[src/rtl/phase_weight_pkg.sv]
// Shared definitions for the phase-shifter weight loader.
//   state_t      : loader FSM encoding (IDLE / LOAD / PENDING)
//   ADDR_*       : config-port word addresses
//   DEF_W_WIDTH  : default weight word width
//   addr_onehot  : one-hot decode of a config address
package phase_weight_pkg;

  localparam int DEF_W_WIDTH = 5;
  localparam int NUM_W       = 4;

  typedef enum logic [1:0] {
    IDLE    = 2'd0,
    LOAD    = 2'd1,
    PENDING = 2'd2
  } state_t;

  localparam logic [1:0] ADDR_COS_1 = 2'd0;
  localparam logic [1:0] ADDR_SIN_1 = 2'd1;
  localparam logic [1:0] ADDR_COS_2 = 2'd2;
  localparam logic [1:0] ADDR_SIN_2 = 2'd3;

  function automatic logic [NUM_W-1:0] addr_onehot(input logic [1:0] addr);
    return NUM_W'(1) << addr;
  endfunction

endpackage

[src/rtl/phase_weight_loader_weight_bank.sv]
// weight_bank: 4-entry x W_WIDTH register file, per-entry write enable,
// all entries read in parallel.
//   clock   : clock
//   reset   : synchronous active-low reset, loads RST_VAL
//   wr_en   : per-entry write enable
//   wr_data : per-entry write data
//   rd_data : registered contents of every entry
module weight_bank
  import phase_weight_pkg::*;
#(
  parameter int                              W_WIDTH = DEF_W_WIDTH,
  parameter logic [NUM_W-1:0][W_WIDTH-1:0]   RST_VAL = '0
) (
  input  logic                              clock,
  input  logic                              reset,
  input  logic [NUM_W-1:0]                  wr_en,
  input  logic [NUM_W-1:0][W_WIDTH-1:0]     wr_data,
  output logic [NUM_W-1:0][W_WIDTH-1:0]     rd_data
);

  always_ff @(posedge clock) begin
    for (int i = 0; i < NUM_W; i++) begin
      if (!reset)        rd_data[i] <= RST_VAL[i];
      else if (wr_en[i]) rd_data[i] <= wr_data[i];
    end
  end

endmodule

[src/rtl/phase_weight_loader.sv]
// phase_weight_loader: collects four weight words over a valid/ready config
// port into a shadow bank, then commits them atomically to the active bank on
// a frame_sync strobe, so the phase shifter never sees a partial or mid-frame
// weight update.
//   clock, reset         : clock, synchronous active-low reset
//   cfg_valid/cfg_ready  : config handshake; cfg_addr selects the weight,
//                          cfg_data is the signed word
//   cfg_abort            : drop the partially/fully loaded shadow, back to IDLE
//   frame_sync           : frame-boundary strobe; commits when all 4 loaded
//   w_cos_1..w_sin_2     : active weights (registered)
//   commit_p             : 1-cycle pulse aligned with new weights on outputs
// Optional status (macro PHASE_WEIGHT_STATUS_EN):
//   commit_cnt           : 8-bit wrapping commit counter
//   overrun              : sticky, frame_sync seen while still loading
module phase_weight_loader
  import phase_weight_pkg::*;
#(
  parameter int                         W_WIDTH   = DEF_W_WIDTH,
  parameter logic signed [W_WIDTH-1:0]  RST_COS_1 = '0,
  parameter logic signed [W_WIDTH-1:0]  RST_COS_2 = '0
) (
  input  logic                       clock,
  input  logic                       reset,
  input  logic                       cfg_valid,
  output logic                       cfg_ready,
  input  logic [1:0]                 cfg_addr,
  input  logic signed [W_WIDTH-1:0]  cfg_data,
  input  logic                       cfg_abort,
  input  logic                       frame_sync,
  output logic signed [W_WIDTH-1:0]  w_cos_1,
  output logic signed [W_WIDTH-1:0]  w_sin_1,
  output logic signed [W_WIDTH-1:0]  w_cos_2,
  output logic signed [W_WIDTH-1:0]  w_sin_2,
`ifdef PHASE_WEIGHT_STATUS_EN
  output logic [7:0]                 commit_cnt,
  output logic                       overrun,
`endif
  output logic                       commit_p
);

  // Entry order in the packed banks follows the config address map.
  localparam logic [NUM_W-1:0][W_WIDTH-1:0] ACT_RST =
    {W_WIDTH'(0), RST_COS_2, W_WIDTH'(0), RST_COS_1};

  state_t                         state, state_nxt;
  logic [NUM_W-1:0]               mask, mask_nxt;
  logic                           xfer, commit;
  logic [NUM_W-1:0]               sh_wr_en;
  logic [NUM_W-1:0][W_WIDTH-1:0]  sh_q, act_q;

  // Ready is forced low while reset is asserted, not just after it.
  assign cfg_ready = reset && (state != PENDING);
  // Abort wins over a simultaneous transfer: the shadow is left as it was.
  assign xfer      = cfg_valid && cfg_ready && !cfg_abort;
  assign commit    = (state == PENDING) && frame_sync && !cfg_abort;
  assign sh_wr_en  = xfer ? addr_onehot(cfg_addr) : '0;

  always_comb begin
    state_nxt = state;
    mask_nxt  = mask;
    if (cfg_abort) begin
      state_nxt = IDLE;
      mask_nxt  = '0;
    end else begin
      case (state)
        IDLE, LOAD: begin
          if (xfer) begin
            mask_nxt  = mask | addr_onehot(cfg_addr);
            state_nxt = (&mask_nxt) ? PENDING : LOAD;
          end
        end
        PENDING: begin
          if (frame_sync) begin
            state_nxt = IDLE;
            mask_nxt  = '0;
          end
        end
        default: begin
          state_nxt = IDLE;
          mask_nxt  = '0;
        end
      endcase
    end
  end

  always_ff @(posedge clock) begin
    if (!reset) begin
      state    <= IDLE;
      mask     <= '0;
      commit_p <= 1'b0;
    end else begin
      state    <= state_nxt;
      mask     <= mask_nxt;
      commit_p <= commit;
    end
  end

  weight_bank #(.W_WIDTH(W_WIDTH), .RST_VAL('0)) u_shadow (
    .clock   (clock),
    .reset   (reset),
    .wr_en   (sh_wr_en),
    .wr_data ({NUM_W{cfg_data}}),
    .rd_data (sh_q)
  );

  weight_bank #(.W_WIDTH(W_WIDTH), .RST_VAL(ACT_RST)) u_active (
    .clock   (clock),
    .reset   (reset),
    .wr_en   ({NUM_W{commit}}),
    .wr_data (sh_q),
    .rd_data (act_q)
  );

  assign w_cos_1 = act_q[ADDR_COS_1];
  assign w_sin_1 = act_q[ADDR_SIN_1];
  assign w_cos_2 = act_q[ADDR_COS_2];
  assign w_sin_2 = act_q[ADDR_SIN_2];

`ifdef PHASE_WEIGHT_STATUS_EN
  always_ff @(posedge clock) begin
    if (!reset) begin
      commit_cnt <= '0;
      overrun    <= 1'b0;
    end else begin
      if (commit) commit_cnt <= commit_cnt + 8'd1;
      if (cfg_abort)                             overrun <= 1'b0;
      else if (frame_sync && (state == LOAD))    overrun <= 1'b1;
    end
  end
`endif

endmodule
[config.mk]
export PLATFORM = asap7
export DESIGN_NAME = phase_weight_loader
export DESIGN_NICKNAME = d
export VERILOG_FILES = /design/src/rtl/phase_weight_pkg.sv /design/src/rtl/phase_weight_loader_weight_bank.sv /design/src/rtl/phase_weight_loader.sv
export SDC_FILE = /design/constraint.sdc
export NUM_CORES = 1
export LEC_CHECK = 0
export BUFFER_PORTS_ARGS = -buffer_cell BUFx4_ASAP7_75t_R
export CORE_MARGIN = 1.5
export CORE_UTILIZATION = 34
export CORNER = TC
export CTS_CLUSTER_DIAMETER = 40
export DETAILED_ROUTE_END_ITERATION = 10
export HOLD_SLACK_MARGIN = 10.0
export MAX_ROUTING_LAYER = M5
export PLACE_DENSITY = 0.66
export SYNTH_ARGS = -nofsm -noshare
export SYNTH_HDL_FRONTEND = slang
export SYNTH_HIERARCHICAL = 1
export SYNTH_MINIMUM_KEEP_SIZE = 0
export SYNTH_SLANG_ARGS = --single-unit
[constraint.sdc]
# times in ps, capacitances in fF
create_clock -name clock -period 240 [get_ports clock]
set_input_delay 60 -clock clock [delete_from_list [all_inputs] [get_ports clock]]
set_output_delay 60 -clock clock [all_outputs]
set_load 10 [all_outputs]
==> flow_summary_export.csv, run 1 <==
group,metric,value,unit
sta,fmax,4140,MHz
layout,stdcell_area,39.4,um^2
global_route,grt_max_degree,41,
yosys,synth_seq_area_share,0.428,
floorplanning,ios,34,
layout,multi_input_area,15.3,um^2
drt,dr_total_vias,1934,
placed_design,gp_congestion,0.507,
placed_design,port_buffers,33,
drt,routed_via_density,5.09,
layout,layout.nets,322,
drt,wl_per_cell,1.35,um
run,drv_cap,0,
yosys,synth.distinct_cells,18,
layout,regArea,13.7,um^2
power_and_ir_drop,combinationalPowerShare,0.073,
sta,relSlewSlack,0.687,
floorplanning,die-area,161,um^2
yosys,ys_ff_latch,47,
sta,rsz0062_at_grt,"true",
sta,hold_violations,0,
cts,cts_root_buffer,"BUFx2",
placed_design,place_hpwl,368,um
cts,cts_hold_buf,0,
power_and_ir_drop,power.total,0.000379,W
layout,n_fill_cell,479,
cts,clk_pin_slew,41,ps
yosys,synth.net_count,275,
cts,cts_tree,"built",
global_route,grt_usage,0.0507,
cts,cts.sinks,47,
setup_path,criticalPathCategory,"register to output port",
cts,cts_htree_levels,2,
sta,finalWorstSetupSlack,-1.52,ps
sta,tightest_slew,100,ps
run_status,violations,"setup timing",
hold_path,hp-class,"input port to register",
sta,fin_crit,242,ps
power_and_ir_drop,p_seq_frac,0.614,
drt,dr.pass1.iters,3,
floorplanning,die_w,12.7,um
setup_path,worst_ep_required_time,180,ps
sta,finalSetupViolCount,1,
floorplanning,row_count,35,
placed_design,place_area,37.7,um^2
power_and_ir_drop,p_leak,44.9,nW
sta,tns,-1.52,ps
setup_path,setup.worst_path.start_class,"register",
yosys,syn-cell-area,32.0,um^2
layout,n_antenna_cell,0,
drt,routed_wl,514,um
global_route,grt.overflow.total,0,
run_status,status,"finished, violations left",
power_and_ir_drop,switching_share,0.233,
setup_path,critPathCaptureType,"output port",
cts,numCtsBuffers,5,
global_route,grt_pass1_wl,847,um
setup_path,cp.arrival,182,ps
drt,drt_iter0_drc,35,
power_and_ir_drop,p_clk_frac,0.313,
sta,fin_crit_sh,1.01,
sta,slew_violations,0,
placed_design,place_ws,-20.6,ps
sta,finClkSkew,5.45,ps
setup_path,crit_chain,"INVx1 > OA21x2 > BUFx6f",
setup_path,max_stage_delay,62,ps
yosys,syn_area_per_cell,0.122,um^2
drt,drc,0,
floorplanning,die_h,12.7,um
cts,clk_latency,56,ps
power_and_ir_drop,internal-power,0.000291,W
drt,drtAntennaViolNets,0,
power_and_ir_drop,vdd_ir_drop_max,2840,uV
cts,cts.path.max_buffers,2,
layout,drive_above_1_share,0.500,
power_and_ir_drop,p_per_area,9630,nW/um^2
global_route,grt_pass1_vias,1988,
layout,area_delta_synth_final,23.2,%
yosys,yosys_warnings,34,
yosys,synthCells,263,
power_and_ir_drop,switchingPower,0.0000886,W
floorplanning,core-area,91.3,um^2
floorplanning,initial_core_util,0.350,
setup_path,critical-path-slowest-cell,"DFFHQNx1",
setup_path,worstPathMaxFanout,2,
-- metrics by stage --
stage          hold WS [ps]  cells   util
2_1_floorplan          53.3    263      -
3_3_place_gp           55.0    369  0.412
3_5_place_dp           56.0    369  0.412
4_1_cts                33.0    376  0.420
5_1_grt                31.3    380  0.431
6_report               35.7    380  0.431
-- worst paths after layout --
kind	start	to	slack (ps)	depth (start not counted)
worst max register to register	state[0]	u_shadow/rd_data[3]	6	7
worst max-delay path	state[0]	cfg_ready	-2	3
worst min register to register	mask[0]	mask[0]	55	1
worst min-delay path	cfg_addr[1]	mask[0]	36	3
-- Yosys cell counts, drive strengths merged --
library cell | instances | area share
AO32 | 1 | 0.0041
AND3 | 8 | 0.022
AND4 | 1 | 0.0032
INV | 47 | 0.064
OR2 | 1 | 0.0027
NOR2 | 42 | 0.11
AND2 | 42 | 0.11
OA21 | 44 | 0.14
DFFHQN | 47 | 0.43
NAND3 | 1 | 0.0050
NAND2 | 2 | 0.0055
OR3 | 5 | 0.014
BUF | 14 | 0.055
OAI21 | 1 | 0.0036
AO21 | 2 | 0.0055
OR4 | 2 | 0.0064
AOI21 | 3 | 0.011
-- routing by layer --
layer  up-vias  GRT usage  routed length [um]  part of all wire
M4          28     0.0158                  30             0.058
M1         893          -                   -                 -
M5           0     0.0157                  27             0.053
M2         955     0.0886                 235              0.46
M7           -          -                   0                 0
M3          58     0.0713                 220              0.43
M6           0          -                   0                 0
-- worst max-delay path: cells and delay by family (launching register included) --
kind	cells	cell delay, ps
compound gates	1	28
buf+inv	2	35
flops	1	62
-- kinds of logic after synthesis --
logic type,count (synthesis),share of synthesized area
buffers and inverters,61,0.119
flip-flops,47,0.428
AND/OR/NAND/NOR,104,0.288
AO/OA/AOI/OAI,51,0.165
-- flip-flops by register name (all words and copies together) (netlist names) --
register	count
mask	4
commit_p	1
state	2
u_active/rd_data	20
u_shadow/rd_data	20
-- final cells by class --
| cell class | instances | area share |
|---|---|---|
| multi-input combinational | 155 | 0.387 |
| sequential | 47 | 0.348 |
| timing repair buffer | 54 | 0.144 |
| inverter | 47 | 0.0522 |
| tap | 70 | 0.0518 |
| clock buffer | 7 | 0.0174 |
-- repair_timing --
item                       4_1_cts  5_1_grt
pin swaps                        0        4
setup endpoints to repair        2       17
gates cloned                     0        4
gates resized for setup          3       16
setup buffers                    0        0
-- cell usage in the layout (no fill, tap or decap), types with 3 or more instances in the layout --
master	n
BUFx6f	7
NOR2x1	42
OA21x2	44
AND2x4	3
OR3x1	5
INVx1	47
AND2x2	39
BUFx3	13
AOI21x1	3
BUFx4f	3
BUFx2	5
BUFx4	32
AND3x4	5
DFFHQNx1	47
AND3x1	3
-- power groups by stage --
| stage | registers [W] | clock network, W | logic [W] |
|---|---|---|---|
| 3_5_place_dp | 0.000244 | 0 | 0.0000259 |
| 5_1_grt | 0.000233 | 0.000127 | 0.0000291 |
| 3_3_place_gp | 0.000244 | 0 | 0.0000259 |
| 4_1_cts | 0.000233 | 0.000121 | 0.0000263 |
| 6_report | 0.000233 | 0.000119 | 0.0000276 |
| 2_1_floorplan | 0.000244 | 0 | 0.0000171 |
No activity file was read; power rests on OpenSTA's default activity.
==> run 2: changes to the inputs <==
--- a/config.mk
+++ b/config.mk
@@ -5,6 +5,7 @@
 export SDC_FILE = /design/constraint.sdc
 export NUM_CORES = 1
 export LEC_CHECK = 0
+export ABC_AREA = 1
 export BUFFER_PORTS_ARGS = -buffer_cell BUFx4_ASAP7_75t_R
 export CORE_MARGIN = 1.5
 export CORE_UTILIZATION = 34
@@ -13,7 +14,7 @@
 export DETAILED_ROUTE_END_ITERATION = 10
 export HOLD_SLACK_MARGIN = 10.0
 export MAX_ROUTING_LAYER = M5
-export PLACE_DENSITY = 0.66
+export PLACE_DENSITY = 0.65
 export SYNTH_ARGS = -nofsm -noshare
 export SYNTH_HDL_FRONTEND = slang
 export SYNTH_HIERARCHICAL = 1
==> flow_summary_export.csv, run 2 <==
group,metric,value,unit
drt,wl_per_cell,1.47,um
run_status,status,"finished, violations left",
setup_path,path_delay_family,"flip-flops",
yosys,yosys_warnings,34,
cts,cts_root_buffer,"BUFx4",
sta,tightest_slew,85.6,ps
drt,dr.pass1.iters,2,
floorplanning,initial_core_util,0.351,
sta,slew_violations,0,
placed_design,place_hpwl,459,um
yosys,syn_area_per_cell,0.146,um^2
setup_path,cp.arrival,193,ps
yosys,synthMostInstantiatedCell,"NOR2x2",
setup_path,max_stage_delay,62,ps
layout,layout.nets,350,
cts,cts.path.max_buffers,2,
yosys,synth_commonest_cells,"81 x NOR2x2, 47 x DFFHQNx1, 45 x OAI21x1",
setup_path,crit_buf_inv,2,
run,drv_cap,0,
yosys,synth.net_count,300,
drt,drt_iter0_drc,29,
floorplanning,row_count,40,
cts,clk_latency,58,ps
placed_design,place_area,47.0,um^2
power_and_ir_drop,p_leak,60.4,nW
setup_path,setup.worst_path.start_class,"register",
yosys,synth_top_area_frac,0.325,
yosys,yosys.area.top_type,"DFFHQNx1",
floorplanning,core-area,120,um^2
global_route,grt.overflow.total,0,
setup_path,worstPathMaxFanout,2,
layout,layout_common_cells,"81 x NOR2x2, 47 x DFFHQNx1, 45 x OAI21x1",
cts,cts_hold_buf,0,
placed_design,port_buffers,33,
yosys,synth.distinct_cells,21,
yosys,synthArstFlopShare,0,
global_route,grt_max_degree,41,
layout,final_util,0.423,
global_route,grt_usage,0.0497,
sta,fin_crit_sh,1.05,
yosys,synthTopCellsByArea,"DFFHQNx1 32%, NOR2x2 28%, OAI21x1 12%, INVx3 6.4%, BUFx12f 3.1%",
power_and_ir_drop,p_per_area,8840,nW/um^2
layout,n_antenna_cell,0,
drt,dr_total_vias,2187,
setup_path,worst_ep_required_time,180,ps
yosys,synthFlopType,"DFFHQNx1",
sta,relSlewSlack,0.732,
layout,drive_above_1_share,0.625,
power_and_ir_drop,vdd_ir_drop_max,4360,uV
setup_path,criticalPathCategory,"register to output port",
drt,drc,0,
floorplanning,die_w,14.1,um
sta,hold_violations,0,
drt,routed_wl,615,um
setup_path,crit_chain,"INVx2 > NAND2x1 > AND2x2 > BUFx6f",
global_route,grt_pass1_vias,2197,
cts,cts_tree,"built",
sta,fmax,3960,MHz
hold_path,hp-class,"input port to register",
layout,top_regs,"u_active/rd_data: 20 flops, u_shadow/rd_data: 20 flops, mask: 4 flops",
layout,n_fill_cell,567,
layout,stdcell_area,50.9,um^2
floorplanning,ios,34,
cts,clk_pin_slew,28,ps
floorplanning,die_h,14.1,um
placed_design,gp_congestion,0.521,
yosys,ys_ff_latch,47,
setup_path,critPathCaptureType,"output port",
sta,fin_crit,253,ps
global_route,grt_pass1_wl,990,um
layout,area_delta_synth_final,20.6,%
sta,finClkSkew,3.47,ps
run_status,violations,"setup timing",
yosys,syn-cell-area,42.2,um^2
cts,numCtsBuffers,5,
floorplanning,die-area,200,um^2
cts,cts.sinks,47,
setup_path,critical-path-slowest-cell,"DFFHQNx1",
sta,finalSetupViolCount,1,
drt,drtAntennaViolNets,0,
yosys,synth_seq_area_share,0.325,
yosys,synthCells,288,
sta,finalWorstSetupSlack,-12.7,ps
sta,rsz0062_at_grt,"true",
drt,routed_via_density,5.22,
layout,final_common_cell,"NOR2x2",
cts,cts_htree_levels,2,
run 2: final timing paths:
path              cells past startpoint                 from                   to  slack, ps
setup / recovery                      4             state[1]            cfg_ready        -13
hold / removal                        2           frame_sync             commit_p         26
setup reg to reg                      9             state[1]  u_active/rd_data[5]          4
hold reg to reg                       3  u_shadow/rd_data[5]  u_active/rd_data[5]         66
run 2: repair_timing:
action | in CTS | in global routing
endpoints found under the setup margin | 1 | 41
gates cloned | 0 | 3
pin swaps | 1 | 24
resized for setup | 6 | 18
setup buffers | 1 | 8
run 2: area by class of cell:
cell class,count,area (um^2),share of cell area
sequential,47,13.7,0.269
tap,80,2.33,0.0459
clock inverter,2,0.394,0.00774
inverter,63,4.80,0.0943
timing repair buffer,57,6.91,0.136
multi-input combinational,164,21.8,0.428
clock buffer,6,0.948,0.0186
run 2: logic make-up after synthesis:
family,count (synthesis),share of synthesized area
and+or+nand+nor,106,0.345
buffers and inverters,77,0.173
AOI/OAI and AO/OA,58,0.158
DFF,47,0.325
run 2: through the flow:
stage / hold slack (ps) / std cells / setup WS [ps] / setup TNS [ps] / total power (W)
after floorplan: 63.2 / 288 / 7.14 / 0 / 0.000281
after global placement: 69.1 / 399 / -4.45 / -61.0 / 0.000290
after detailed placement: 69.7 / 399 / -3.81 / -59.9 / 0.000291
after CTS: 23.6 / 408 / -15.1 / -15.1 / 0.000453
after global routing: 23.4 / 419 / -19.3 / -57.4 / 0.000462
final: 25.7 / 419 / -12.7 / -12.7 / 0.000450
run 2: routing by layer:
layer	wire [um]	GRT usage	part of all wire
M2	264	0.0841	0.43
M3	309	0.0787	0.50
M4	25	0.0128	0.041
M5	15	0.00912	0.024
M6	0	-	0
M7	0	-	0
run 2: power breakdown:
group / internal (W) / leakage (nW) / total, W / switching [W]
sequential: 0.000233 / 10.3 / 0.000235 / 0.00000176
combinational: 0.0000152 / 48.6 / 0.0000465 / 0.0000312
clock: 0.0000842 / 1.53 / 0.000168 / 0.0000837
total: 0.000333 / 60.4 / 0.000450 / 0.000117
==> run 3: changes to the inputs <==
--- a/config.mk
+++ b/config.mk
@@ -7,7 +7,8 @@
 export LEC_CHECK = 0
 export ABC_AREA = 1
 export BUFFER_PORTS_ARGS = -buffer_cell BUFx4_ASAP7_75t_R
-export CORE_MARGIN = 1.5
+export CORE_ASPECT_RATIO = 1.4
+export CORE_MARGIN = 3
 export CORE_UTILIZATION = 34
 export CORNER = TC
 export CTS_CLUSTER_DIAMETER = 40
==> flow_summary_export.csv, run 3 (synthesis results as in run 2) <==
group,metric,value,unit
floorplanning,initial_core_util,0.356,
floorplanning,die_h,19.2,um
setup_path,critPathCaptureType,"output port",
setup_path,criticalPathCategory,"register to output port",
sta,fmax,3960,MHz
sta,hold_violations,0,
drt,drtAntennaViolNets,0,
power_and_ir_drop,internal-power,0.000292,W
setup_path,setup.worst_path.start_class,"register",
drt,routed_wl,646,um
layout,top_regs,"u_active/rd_data: 20 flops, u_shadow/rd_data: 20 flops, mask: 4 flops",
power_and_ir_drop,p_leak,54.0,nW
power_and_ir_drop,vdd_ir_drop_max,3190,uV
placed_design,place_area,47.2,um^2
placed_design,place_hpwl,522,um
sta,relSlewSlack,0.707,
cts,cts_hold_buf,0,
power_and_ir_drop,power.total,0.000397,W
power_and_ir_drop,p_clk_frac,0.293,
layout,layout_common_cells,"81 x NOR2x2, 47 x DFFHQNx1, 45 x OAI21x1",
global_route,grt_pass1_vias,2125,
drt,wl_m2,254,um
cts,clk_pin_slew,27,ps
cts,cts_tree,"built",
sta,slew_violations,0,
hold_path,min_from,"frame_sync",
power_and_ir_drop,p_seq_frac,0.593,
setup_path,cp.arrival,192,ps
setup_path,worstPathMaxFanout,2,
layout,stdcell_area,48.7,um^2
power_and_ir_drop,p_per_area,8150,nW/um^2
setup_path,reg2reg_depth,9,
sta,fin_crit_sh,1.05,
placed_design,gp_congestion,0.529,
setup_path,crit_buf_inv,2,
floorplanning,core-area,119,um^2
power_and_ir_drop,combinationalPowerShare,0.114,
power_and_ir_drop,switchingPower,0.000105,W
layout,n_antenna_cell,0,
cts,cts_htree_levels,2,
sta,tightest_slew,93.9,ps
floorplanning,ios,34,
run_status,status,"finished, violations left",
hold_path,hold_depth,2,
drt,dr.pass1.iters,4,
run,drv_cap,0,
setup_path,r2r_slack,7,ps
drt,dr_total_vias,2096,
drt,drt_iter0_drc,19,
setup_path,r2r_start,"state[1]",
power_and_ir_drop,switching_share,0.264,
setup_path,path_delay_family,"flip-flops",
layout,area_delta_synth_final,15.5,%
hold_path,hp-class,"input port to register",
global_route,grt.overflow.total,0,
cts,clk_latency,58,ps
sta,finalSetupViolCount,1,
setup_path,crit_chain,"INVx2 > NAND2x1 > AND2x2 > BUFx6f",
cts,cts.path.max_buffers,2,
cts,cts_root_buffer,"BUFx4",
cts,cts.sinks,47,
hold_path,hold_end,"commit_p",
drt,wl_m3,336,um
global_route,grt_usage,0.0350,
layout,drive_above_1_share,0.610,
drt,wl_per_cell,1.54,um
placed_design,port_buffers,33,
drt,routed_via_density,4.99,
placed_design,place_ws,-9.88,ps
sta,rsz0062_at_grt,"true",
global_route,grt_pass1_wl,1.02,mm
setup_path,critical-path-slowest-cell,"DFFHQNx1",
layout,final_util,0.411,
layout,n_fill_cell,566,
layout,layout.nets,338,
floorplanning,row_count,47,
floorplanning,die-area,296,um^2
layout,final_common_cell,"NOR2x2",
drt,dr_wl_m4,44,um
setup_path,worst_ep_required_time,180,ps
drt,drc,0,
sta,tns,-12.4,ps
sta,finalWorstSetupSlack,-12.4,ps
cts,numCtsBuffers,5,
sta,fin_crit,252,ps
run_status,violations,"setup timing",
sta,finClkSkew,4.58,ps
global_route,grt_max_degree,41,
setup_path,max_stage_delay,61,ps
floorplanning,die_w,15.4,um
setup_path,worst_r2r_endpoint,"u_shadow/rd_data[8]",
run 3: changes by cell type in the layout (fill, tap and decap cells not counted), sizes merged:
cell	before	now
INV	64	63
BUF	63	51
run 3: layer usage:
metal,share of wire,vias to the layer above,global-route usage
M7,0,-,-
M6,0,0,-
M5,0.015,0,0.00722
M4,0.068,20,0.0149
M3,0.52,47,0.0556
M2,0.39,1103,0.0526
M1,-,926,-
run 3: worst max-delay path by stage:
stage | startpoint | to | slack, ps | cells after the start
6_report | state[1] | cfg_ready | -12 | 4
5_1_grt | state[1] | cfg_ready | -21 | 4
4_1_cts | state[1] | cfg_ready | -14 | 4
3_5_place_dp | cfg_abort | u_shadow/rd_data[8] | -10 | 8
3_3_place_gp | cfg_abort | u_shadow/rd_data[6] | -9 | 8
2_1_floorplan | state[1] | u_active/rd_data[10] | 7 | 8
run 3: power groups by stage:
stage | clock network (W) | logic, W | registers [W]
2_1_floorplan | 0 | 0.0000359 | 0.000245
3_3_place_gp | 0 | 0.0000448 | 0.000245
3_5_place_dp | 0 | 0.0000450 | 0.000246
4_1_cts | 0.000120 | 0.0000455 | 0.000235
5_1_grt | 0.000126 | 0.0000474 | 0.000235
6_report | 0.000116 | 0.0000453 | 0.000235
run 3: final cells by class:
cell class	count	area [um^2]	area share
well taps	94	2.74	0.0563
inverters	63	4.91	0.101
clock inverters	1	0.0729	0.00150
clock buffers	6	0.583	0.0120
repair buffers	45	4.93	0.101
flip-flops and latches	47	13.7	0.281
multi-input cells	164	21.8	0.447
run 3: repair_timing:
item	4_1_cts	5_1_grt
resized for setup	7	14
cloned	0	1
setup buffers	2	0
pin swaps	1	6
setup endpoints to repair	1	41
run 3: stage by stage:
stage | hold WS, ps | cells
2_1_floorplan | 63.2 | 288
3_3_place_gp | 69.3 | 413
3_5_place_dp | 70.0 | 413
4_1_cts | 25.2 | 422
5_1_grt | 24.1 | 420
6_report | 27.0 | 420
